File: src/rtl/led_blink_arbiter.sv
// led_blink_arbiter: shares one board LED between NUM_REQ requesters.
//
// A round-robin arbiter picks a pending requester and a timing sequencer
// plays its blink pattern (on ticks, off ticks, blink count) on o_led. A
// timing tick is PRESCALE i_clk cycles long.
//
// Ports:
//   i_clk       system clock
//   i_resetn    asynchronous active-low reset
//   i_req       request level per requester
//   i_on_time   LED-on ticks, requester k at [k*TIME_W +: TIME_W]
//   i_off_time  LED-off ticks, same packing
//   i_count     number of on/off blinks, requester k at [k*CNT_W +: CNT_W]
//   i_abort     (only with LED_BLINK_ARB_ABORT_EN) cut the running sequence short
//   o_grant     one-hot owner of the LED
//   o_done      one-cycle one-hot pulse when the owner's pattern finishes
//   o_busy      sequence in progress
//   o_led       LED drive, 1 = lit
//
// Build option: define LED_BLINK_ARB_ABORT_EN to add the i_abort port.

module led_blink_arbiter #(
    parameter int unsigned NUM_REQ  = 4,
    parameter int unsigned PRESCALE = 33333,
    parameter int unsigned TIME_W   = 16,
    parameter int unsigned CNT_W    = 8
) (
    input  logic                        i_clk,
    input  logic                        i_resetn,
    input  logic [NUM_REQ-1:0]          i_req,
    input  logic [NUM_REQ*TIME_W-1:0]   i_on_time,
    input  logic [NUM_REQ*TIME_W-1:0]   i_off_time,
    input  logic [NUM_REQ*CNT_W-1:0]    i_count,
`ifdef LED_BLINK_ARB_ABORT_EN
    input  logic                        i_abort,
`endif
    output logic [NUM_REQ-1:0]          o_grant,
    output logic [NUM_REQ-1:0]          o_done,
    output logic                        o_busy,
    output logic                        o_led
);

    localparam int unsigned IW  = $clog2(NUM_REQ);
    localparam int unsigned IW1 = IW + 1;
    localparam int unsigned PW  = (PRESCALE > 1) ? $clog2(PRESCALE) : 1;
    localparam logic [NUM_REQ-1:0] ONE = NUM_REQ'(1);

    typedef enum logic [1:0] {StIdle, StOn, StOff, StDone} state_e;

    state_e              state_q, state_d;
    logic [NUM_REQ-1:0]  grant_q, grant_d;
    logic [NUM_REQ-1:0]  done_q, done_d;
    logic                busy_q, busy_d;
    logic                led_q, led_d;
    logic [IW-1:0]       ptr_q, ptr_d;
    logic [IW-1:0]       owner_q, owner_d;
    logic [TIME_W-1:0]   on_q, on_d;
    logic [TIME_W-1:0]   off_q, off_d;
    logic [CNT_W-1:0]    cnt_q, cnt_d;
    logic [PW-1:0]       presc_q, presc_d;
    logic [TIME_W-1:0]   phase_q, phase_d;

    logic                abort;
`ifdef LED_BLINK_ARB_ABORT_EN
    assign abort = i_abort;
`else
    assign abort = 1'b0;
`endif

    // Round-robin search starting at ptr_q, wrapping modulo NUM_REQ.
    logic          pick_found;
    logic [IW-1:0] pick_idx;
    logic [IW:0]   cand;

    always_comb begin
        pick_found = 1'b0;
        pick_idx   = '0;
        cand       = '0;
        for (int i = 0; i < NUM_REQ; i++) begin
            cand = {1'b0, ptr_q} + IW1'(i);
            if (cand >= IW1'(NUM_REQ)) begin
                cand = cand - IW1'(NUM_REQ);
            end
            if (!pick_found && i_req[cand[IW-1:0]]) begin
                pick_found = 1'b1;
                pick_idx   = cand[IW-1:0];
            end
        end
    end

    // Fields of the candidate requester.
    logic [TIME_W-1:0] sel_on, sel_off;
    logic [CNT_W-1:0]  sel_cnt;

    always_comb begin
        sel_on  = '0;
        sel_off = '0;
        sel_cnt = '0;
        for (int k = 0; k < NUM_REQ; k++) begin
            if (pick_idx == IW'(k)) begin
                sel_on  = i_on_time[k*TIME_W +: TIME_W];
                sel_off = i_off_time[k*TIME_W +: TIME_W];
                sel_cnt = i_count[k*CNT_W +: CNT_W];
            end
        end
    end

    logic              tick;
    logic [TIME_W-1:0] phase_end;

    assign tick      = (presc_q == PW'(PRESCALE - 1));
    assign phase_end = (state_q == StOn) ? on_q - 1'b1 : off_q - 1'b1;

    always_comb begin
        state_d = state_q;
        grant_d = grant_q;
        done_d  = '0;
        busy_d  = busy_q;
        led_d   = led_q;
        ptr_d   = ptr_q;
        owner_d = owner_q;
        on_d    = on_q;
        off_d   = off_q;
        cnt_d   = cnt_q;
        presc_d = presc_q;
        phase_d = phase_q;

        unique case (state_q)
            StIdle: begin
                if (pick_found) begin
                    owner_d = pick_idx;
                    grant_d = ONE << pick_idx;
                    busy_d  = 1'b1;
                    // Zero times are stretched to one tick.
                    on_d    = (sel_on == '0) ? TIME_W'(1) : sel_on;
                    off_d   = (sel_off == '0) ? TIME_W'(1) : sel_off;
                    cnt_d   = sel_cnt;
                    presc_d = '0;
                    phase_d = '0;
                    if (sel_cnt == '0) begin
                        state_d = StDone;
                        led_d   = 1'b0;
                    end else begin
                        state_d = StOn;
                        led_d   = 1'b1;
                    end
                end
            end

            StOn, StOff: begin
                if (abort) begin
                    state_d = StDone;
                    led_d   = 1'b0;
                end else begin
                    // Prescaler free-runs across phases so phases never drift.
                    presc_d = tick ? '0 : presc_q + 1'b1;
                    if (tick) begin
                        if (phase_q == phase_end) begin
                            phase_d = '0;
                            if (state_q == StOn) begin
                                state_d = StOff;
                                led_d   = 1'b0;
                            end else begin
                                cnt_d = cnt_q - 1'b1;
                                if (cnt_q == CNT_W'(1)) begin
                                    state_d = StDone;
                                end else begin
                                    state_d = StOn;
                                    led_d   = 1'b1;
                                end
                            end
                        end else begin
                            phase_d = phase_q + 1'b1;
                        end
                    end
                end
            end

            StDone: begin
                done_d  = grant_q;
                grant_d = '0;
                busy_d  = 1'b0;
                led_d   = 1'b0;
                state_d = StIdle;
                ptr_d   = (owner_q == IW'(NUM_REQ - 1)) ? '0 : owner_q + 1'b1;
            end

            default: begin
                state_d = StIdle;
            end
        endcase
    end

    always_ff @(posedge i_clk or negedge i_resetn) begin
        if (!i_resetn) begin
            state_q <= StIdle;
            grant_q <= '0;
            done_q  <= '0;
            busy_q  <= 1'b0;
            led_q   <= 1'b0;
            ptr_q   <= '0;
            owner_q <= '0;
            on_q    <= '0;
            off_q   <= '0;
            cnt_q   <= '0;
            presc_q <= '0;
            phase_q <= '0;
        end else begin
            state_q <= state_d;
            grant_q <= grant_d;
            done_q  <= done_d;
            busy_q  <= busy_d;
            led_q   <= led_d;
            ptr_q   <= ptr_d;
            owner_q <= owner_d;
            on_q    <= on_d;
            off_q   <= off_d;
            cnt_q   <= cnt_d;
            presc_q <= presc_d;
            phase_q <= phase_d;
        end
    end

    assign o_grant = grant_q;
    assign o_done  = done_q;
    assign o_busy  = busy_q;
    assign o_led   = led_q;

endmodule

File: config.mk
export PLATFORM = ihp-sg13g2
export DESIGN_NAME = led_blink_arbiter
export DESIGN_NICKNAME = d
export VERILOG_FILES = /design/src/rtl/led_blink_arbiter.sv
export SDC_FILE = /design/constraint.sdc
export NUM_CORES = 1
export LEC_CHECK = 0
export BUFFER_PORTS_ARGS = -buffer_cell sg13g2_buf_2
export CAP_MARGIN = 20
export CORE_AREA = 25 25 164 167
export CTS_CLUSTER_SIZE = 8
export DETAILED_ROUTE_END_ITERATION = 10
export DIE_AREA = 0 0 189 192
export PLACE_DENSITY_LB_ADDON = 0.08
export SYNTH_ARGS = -nofsm -noshare
export SYNTH_HDL_FRONTEND = slang
export SYNTH_SLANG_ARGS = --single-unit
export TNS_END_PERCENT = 100
File: constraint.sdc
create_clock -name i_clk -period 3.4 [get_ports i_clk]
set_input_delay 0.34 -clock i_clk [delete_from_list [all_inputs] [get_ports i_clk]]
set_output_delay 0.34 -clock i_clk [all_outputs]
set_load 0.02 [all_outputs]
# --- Word-level counts from Yosys, hierarchy flattened ---
# Cells that the tools add are included.
word_totals:
  regBits: 88
op_classes:
  order_cmp: 8
  mux: 66
  shifts: 1
  n_reduce_logical: 21
  n_eq_ne: 15
  add_sub_neg: 13
op_table:
  columns: ["cell", "count"]
  rows:
  - ["$mux 16", 15]
  - ["$mux 8", 8]
  - ["$pmux 16 s2", 2]
  - ["$add 16x1->16 const B", 2]
  - ["$logic_not 16->1", 2]
  - ["$sub 16x1->16 const B", 2]
  - ["$mux 2", 15]
  - ["$eq 16x16->1", 1]
  - ["$eq 16x16->1 const B", 1]
  - ["$pmux 8 s2", 1]
  - ["$mux 1", 15]
  - ["$lt 2x3->1 const B", 4]
  - ["$eq 2x2->1 const B", 5]
  - ["$ge 3x3->1 const B", 3]
  - ["$bmux 1 s2", 4]
  - ["$eq 8x1->1 const B", 1]
  - ["$logic_not 8->1", 1]
  - ["$mux 4", 2]
  - ["$ne 2x2->1 const B", 4]
  - ["$pmux 4 s2", 1]
  - ["$sub 2x1->2 const B", 4]
  - ["$sub 8x1->8 const B", 1]
  - ["$add 2x2->3 const B", 2]
  - ["$pmux 2 s3", 1]
  - ["other kinds (17)", 27]

# --- Depth between registers and ports, before layout ---
depth:
  ltp_word: 23
  mapped_depth: 15
  depth_no_buf: 9

# --- Worst setup path before layout ---
# OpenSTA, ideal clock, no wires.
synth_timing:
  path_type: "input to register"
  from: "input i_req[0]"
  to: "register on_q[0]"
  stages: 10
  path_buffers: 3
  required_ps: 3272
  arrival_time_ps: 1921
  setup_ps: 128
  slack_ps: 1351
  cell_sequence: "mux2_1 a221oi_1 buf_1 buf_2 buf_1 mux4_1 nor4_1 nand4_1 nor2b_1 o21ai_1"
synth_via:
  elab_chain_cells: 19
  elab_cells_between_ends: 33
  cone_classes: "3 x eq/ne; 21 x mux; 9 x reduce/logical"
synth_rtl:
  columns: ["element", "line", "rtl"]
  rows:
  - ["from (decl)", "30", "input logic [NUM_REQ-1:0] i_req,"]
  - ["$bmux 1 s2", "84", "if (!pick_found && i_req[cand[IW-1:0]]) begin"]
  - ["$mux 1 (not written as such)", "84", null]
  - ["$mux 1", "84", null]
  - ["$logic_not 1->1", "84", null]
  - ["$logic_and 1x1->1", "84", null]
  - ["$mux 1", "84", null]
  - ["$logic_not 1->1", "84", null]
  - ["$logic_and 1x1->1", "84", null]
  - ["$mux 1", "84", null]
  - ["$logic_not 1->1", "84", null]
  - ["$logic_and 1x1->1", "84", null]
  - ["$mux 2", "84", null]
  - ["$logic_not 2->1", "100", "if (pick_idx == IW'(k)) begin"]
  - ["$mux 16 (4 in a row)", "100", null]
  - ["$logic_not 16->1", "135", "on_d = (sel_on == '0) ? TIME_W'(1) : sel_on;"]
  - ["$mux 16", "135", null]
  - ["to (signal assigned)", "216", "on_q <= on_d;"]
  - ["to (decl)", "57", "logic [TIME_W-1:0] on_q, on_d;"]
# Several ways; a longest one is shown, not always the timed one. The select of a mux whose other input is x is not followed.
# A chain may end at the register's enable or synchronous reset.

# --- Worst setup path after layout ---
layout_timing:
  from: "register state_q[1]"
  to: "register cnt_q[5]"
layout_via:
  elab_chain_cells: 5
  elab_cells_between_ends: 13
  cone_classes: "7 x eq/ne; 2 x mux; 4 x reduce/logical"
layout_rtl:
  columns: ["element", "line", "rtl"]
  rows:
  - ["from (decl)", "50", "state_e state_q, state_d;"]
  - ["from (signal assigned)", "196", "state_q <= StIdle;"]
  - ["from (signal assigned)", "209", "state_q <= state_d;"]
  - ["$eq 2x1->1", "112, 128, 160", null]
  - ["$mux 16", "112", "assign phase_end = (state_q == StOn) ? on_q - 1'b1 : off_q - 1'b1;"]
  - ["$eq 16x16->1", "158", "if (phase_q == phase_end) begin"]
  - ["$ne 2x2->1 (no source line)", null, null]
  - ["$reduce_and 5->1 (no source line)", null, null]
  - ["to (signal assigned)", "218", "cnt_q <= cnt_d;"]
  - ["to (decl)", "59", "logic [CNT_W-1:0] cnt_q, cnt_d;"]
# Several ways; a longest one is shown, not always the timed one.

==> summary.log <==
[final_layout] area taken by flip-flops and latches 4310 um2
[placed_design] count of input and output buffers 175
[routing] drt wl/cell 32.0 um
[min_path] type of the worst min-delay path input port to asynchronous set/reset pin
[setup_path] Reg2Reg Setup Slack 0.65 ns
[setup_path] chain of cells forming the critical path nand2b_2 -> buf_1 -> buf_1 -> mux2_1 -> xor2_1 -> xor2_1 -> a21oi_1 -> nor4_2 -> nand4_1 -> nand2_2 -> a221oi_1
[final_layout] Syn-to-layout area delta 20.8%
[power_and_ir_drop] portion of total power attributed to the clock network 0.258
[setup_path] startpoint type of the worst setup path register
[clock_network] count of hold buffers inserted by post-cts repair 0
[synthesis] number of storage elements in the synthesis netlist 88
[final_layout] core occupancy in the finished layout 0.694
[sta] worst-case headroom to the max-slew limit 0.799
[clock_network] maximum buffer depth of the clock tree 2
[final_layout] multi-input gate area in the final layout 6160 um2
[setup_path] launching point of the worst reg2reg path state_q[1]$_DFFE_PN0P_
[die] die boundary width 189 um
[power_and_ir_drop] Pint 3.05 mW
[placed_design] half-perimeter wire length of the detailed placement result 22,700 um
[sta] Max Freq 363 MHz
[power_and_ir_drop] static leakage 470 nW
[setup_path] critical path endpoint category register
[grt] antenna violations before repair 0
[sta] Period minus WS final 2.75 ns
[power_and_ir_drop] sequential cell fraction of total power 0.500
[sta] number of endpoints with negative hold slack in the final report 0
[synthesis] mapped cell area 11,100 um2
[setup_path] CP arrival 2.91 ns
[power_and_ir_drop] net switching share of the total power 0.238
[final_layout] share of cells above drive strength 1 0.236
[final_layout] most frequent cells in the layout 177 x buf_2, 88 x dfrbpq_1, 62 x nor2_1
[placed_design] placer's final routability congestion estimate 0.645
[sta] sum of negative setup slack 0 ns
[synthesis] number of synthesis warnings 1
[clock_network] Sinks on Clock Net 88
[run_status] run status complete, but fails checks
[setup_path] required time of the critical path 3.55 ns
[setup_path] worst setup path class register to register
[sta] max-fanout violation count 1
[final_layout] Layout Nets 1,002
[sta] max-slew violation total from the final report 0
[setup_path] number of buffers and inverters on the critical path 2
[power_and_ir_drop] power density of the placed cells 298 nW/um2
[routing] routed via count 5,546
[routing] Initial DRT Pass Iterations 5
[clock_network] number of buffers created by CTS 17
[setup_path] depth of the worst register-to-register path 11
[clock_network] worst skew pair latency 0.30 ns
[synthesis] largest area contributor in the synthesized netlist dfrbpq_1
[die] area of the die 36,300 um2
[grt] maximum number of pins on one net before global-route repair 17
[synthesis] cell types occupying the most area after synthesis dfrbpq_1 39%, mux4_1 14%, mux2_1 9.1%
[setup_path] family of cells with the greatest summed delay on the critical path simple AND/OR/NAND/NOR gates
[sta] share of the clock period used by the worst path 0.810
[synthesis] Distinct cells, synth 35
[synthesis] mean instance size in the synthesized netlist 17.6 um2
[die] overall die height 192 um
[synthesis] Synthesized Nets 798
[power_and_ir_drop] switching power 0.955 mW
[placed_design] worst slack at placement 0.694 ns
[sta] Slew @ Worst Pin 0.503 ns
[sta] setup repair after global routing missed its margin no
[setup_path] reg2reg end cnt_q[5]$_DFFE_PN0P_
[clock_network] Post-CTS Repair Setup Buffers 0
[final_layout] # diodes 0
[sta] worst clock skew 0.0131 ns
[final_layout] number of fillers in the final layout 875
[grt] Metal2 usage 0.232
[run] Maximum Capacitance Violations 0
[setup_path] Stages on worst setup path 11
[routing] number of antenna-violating nets in the routed design 0
[clock_network] H-Tree Level Count 4
[grt] Overflow after GRT 0
[run_status] failing checks fanout limit
[routing] DRC 0
[grt] fraction of Metal4 tracks used by global routing 0.00186
[setup_path] worst stage delay on the critical path 0.48 ns
[synthesis] sequential element share of the synthesized area 0.388
[synthesis] prevailing post-synth register cell dfrbpq_1
[synthesis] top-area cell type share of the netlist area 0.388
[grt] most used routing layer Metal2
[synthesis] gate count of the mapped netlist 632
[die] num rows 37
[power_and_ir_drop] maximum VDD drop 10.4 mV
[grt] global routing Metal3 resource utilization 0.171
[sta] slack of the critical path 0.646 ns
[sta] final setup violation count 0
[die] total number of tap cells 0
[power_and_ir_drop] relative contribution of combinational cells to total power 0.242
[die] initial standard-cell utilization of the core 0.575
[placed_design] placed instance area 12,600 um2
[routing] Routed Wire Length 26,900 um
[final_layout] most common cell after layout, fill and taps aside buf_2
[routing] drt initial violations 360
[clock_network] cells resized by post-CTS repair 0
[setup_path] largest fanout on the critical path 8
[die] top-level port count 176
[clock_network] clock tree from TritonCTS built
[grt] Global Route Usage Sum 0.0994
[die] Floorplan Core Area 19,300 um2
[routing] via density per instance 6.59
[grt] via count of the first global-routing pass 5,815
[grt] first-pass GRT wire length 40,700 um
[setup_path] highest-delay cell along the critical path nand4_1
[clock_network] cell at the root of the clock tree buf_8
[clock_network] clock transition at the registers of the reported paths 0.03 ns
[final_layout] cell area after layout 13,400 um2
[synthesized netlist by cell type, types with 2 or more instances]
library cell   n
buf_1         34
a22oi_1       11
and4_1         7
mux4_1        40
a21o_1        11
and2_1        18
nor2_1        62
buf_4          3
nor4_1        13
nor2b_1       12
and3_1         5
nand3b_1       2
a21oi_1       20
a221oi_1       8
nand2b_1       5
nand2_1       43
nor3_1        23
or2_1         11
buf_2          2
o21ai_1       46
dfrbpq_1      88
buf_8          3
nand3_1       23
inv_1         31
xnor2_1       18
buf_16         2
nand4_1       15
xor2_1        14
mux2_1        56
[cell type report]
type | count | area share
Clock buffer | 17 | 0.0558
Clock inverter | 8 | 0.00325
Inverter | 31 | 0.0126
Multi-Input combinational cell | 469 | 0.459
Sequential cell | 88 | 0.321
Timing Repair Buffer | 229 | 0.148
[state kept, by name, indices dropped and copies added (netlist names)]
signal   count
cnt_q        8
o_busy       1
o_done       4
o_grant      4
o_led        1
off_q       16
on_q        16
owner_q      2
phase_q     16
presc_q     16
ptr_q        2
state_q      2
[layer usage]
layer,part of all wire,routed length [um]
Metal2,0.47,12700
Metal5,0,0
Metal4,0.036,966
Metal3,0.49,13300
[stage by stage]
step           hold WS (ns)  total power, mW  instances
3_5_place_dp          0.289             2.97        817
4_1_cts               0.281             4.01        842
5_1_grt               0.283             4.18        842
6_report              0.296             4.00        842
2_1_floorplan         0.272             2.70        632
3_3_place_gp          0.293             2.93        817
[worst max path at each step]
stage	from	to	slack (ns)
after global routing	state_q[1]$_DFFE_PN0P_	cnt_q[5]$_DFFE_PN0P_	0.40
after CTS	state_q[1]$_DFFE_PN0P_	cnt_q[5]$_DFFE_PN0P_	0.65
final	state_q[1]$_DFFE_PN0P_	cnt_q[5]$_DFFE_PN0P_	0.65
after floorplan	i_req[0]	on_q[0]$_DFFE_PN0P_	1.35
after global placement	state_q[1]$_DFFE_PN0P_	cnt_q[5]$_DFFE_PN0P_	0.83
after detailed placement	state_q[1]$_DFFE_PN0P_	cnt_q[5]$_DFFE_PN0P_	0.69
[power by group through the flow]
| stage | combinational (mW) | clock [mW] | sequential (mW) |
|---|---|---|---|
| 2_1_floorplan | 0.761 | 0 | 1.94 |
| 3_3_place_gp | 0.924 | 0 | 2.00 |
| 3_5_place_dp | 0.958 | 0 | 2.02 |
| 4_1_cts | 0.963 | 1.05 | 2.01 |
| 5_1_grt | 1.06 | 1.08 | 2.04 |
| 6_report | 0.970 | 1.03 | 2.00 |
[worst reg2reg max path, stage delays in order, from the launching register on]
cell and delay [ns]:
dfrbpq_1 0.25, nand2b_2 0.18, buf_1 0.21, buf_1 0.22, mux2_1 0.23, xor2_1 0.14
xor2_1 0.15, a21oi_1 0.14, nor4_2 0.28, nand4_1 0.48, nand2_2 0.21, a221oi_1 0.12
[cell families after synthesis]
| kind of cell | synth area share |
|---|---|
| xor+xnor | 0.0418 |
| flops | 0.388 |
| compound gates | 0.0877 |
| simple gates | 0.195 |
| buf+inv | 0.0575 |
| mux | 0.230 |
Note: power is estimated with default switching activity, not from simulation.
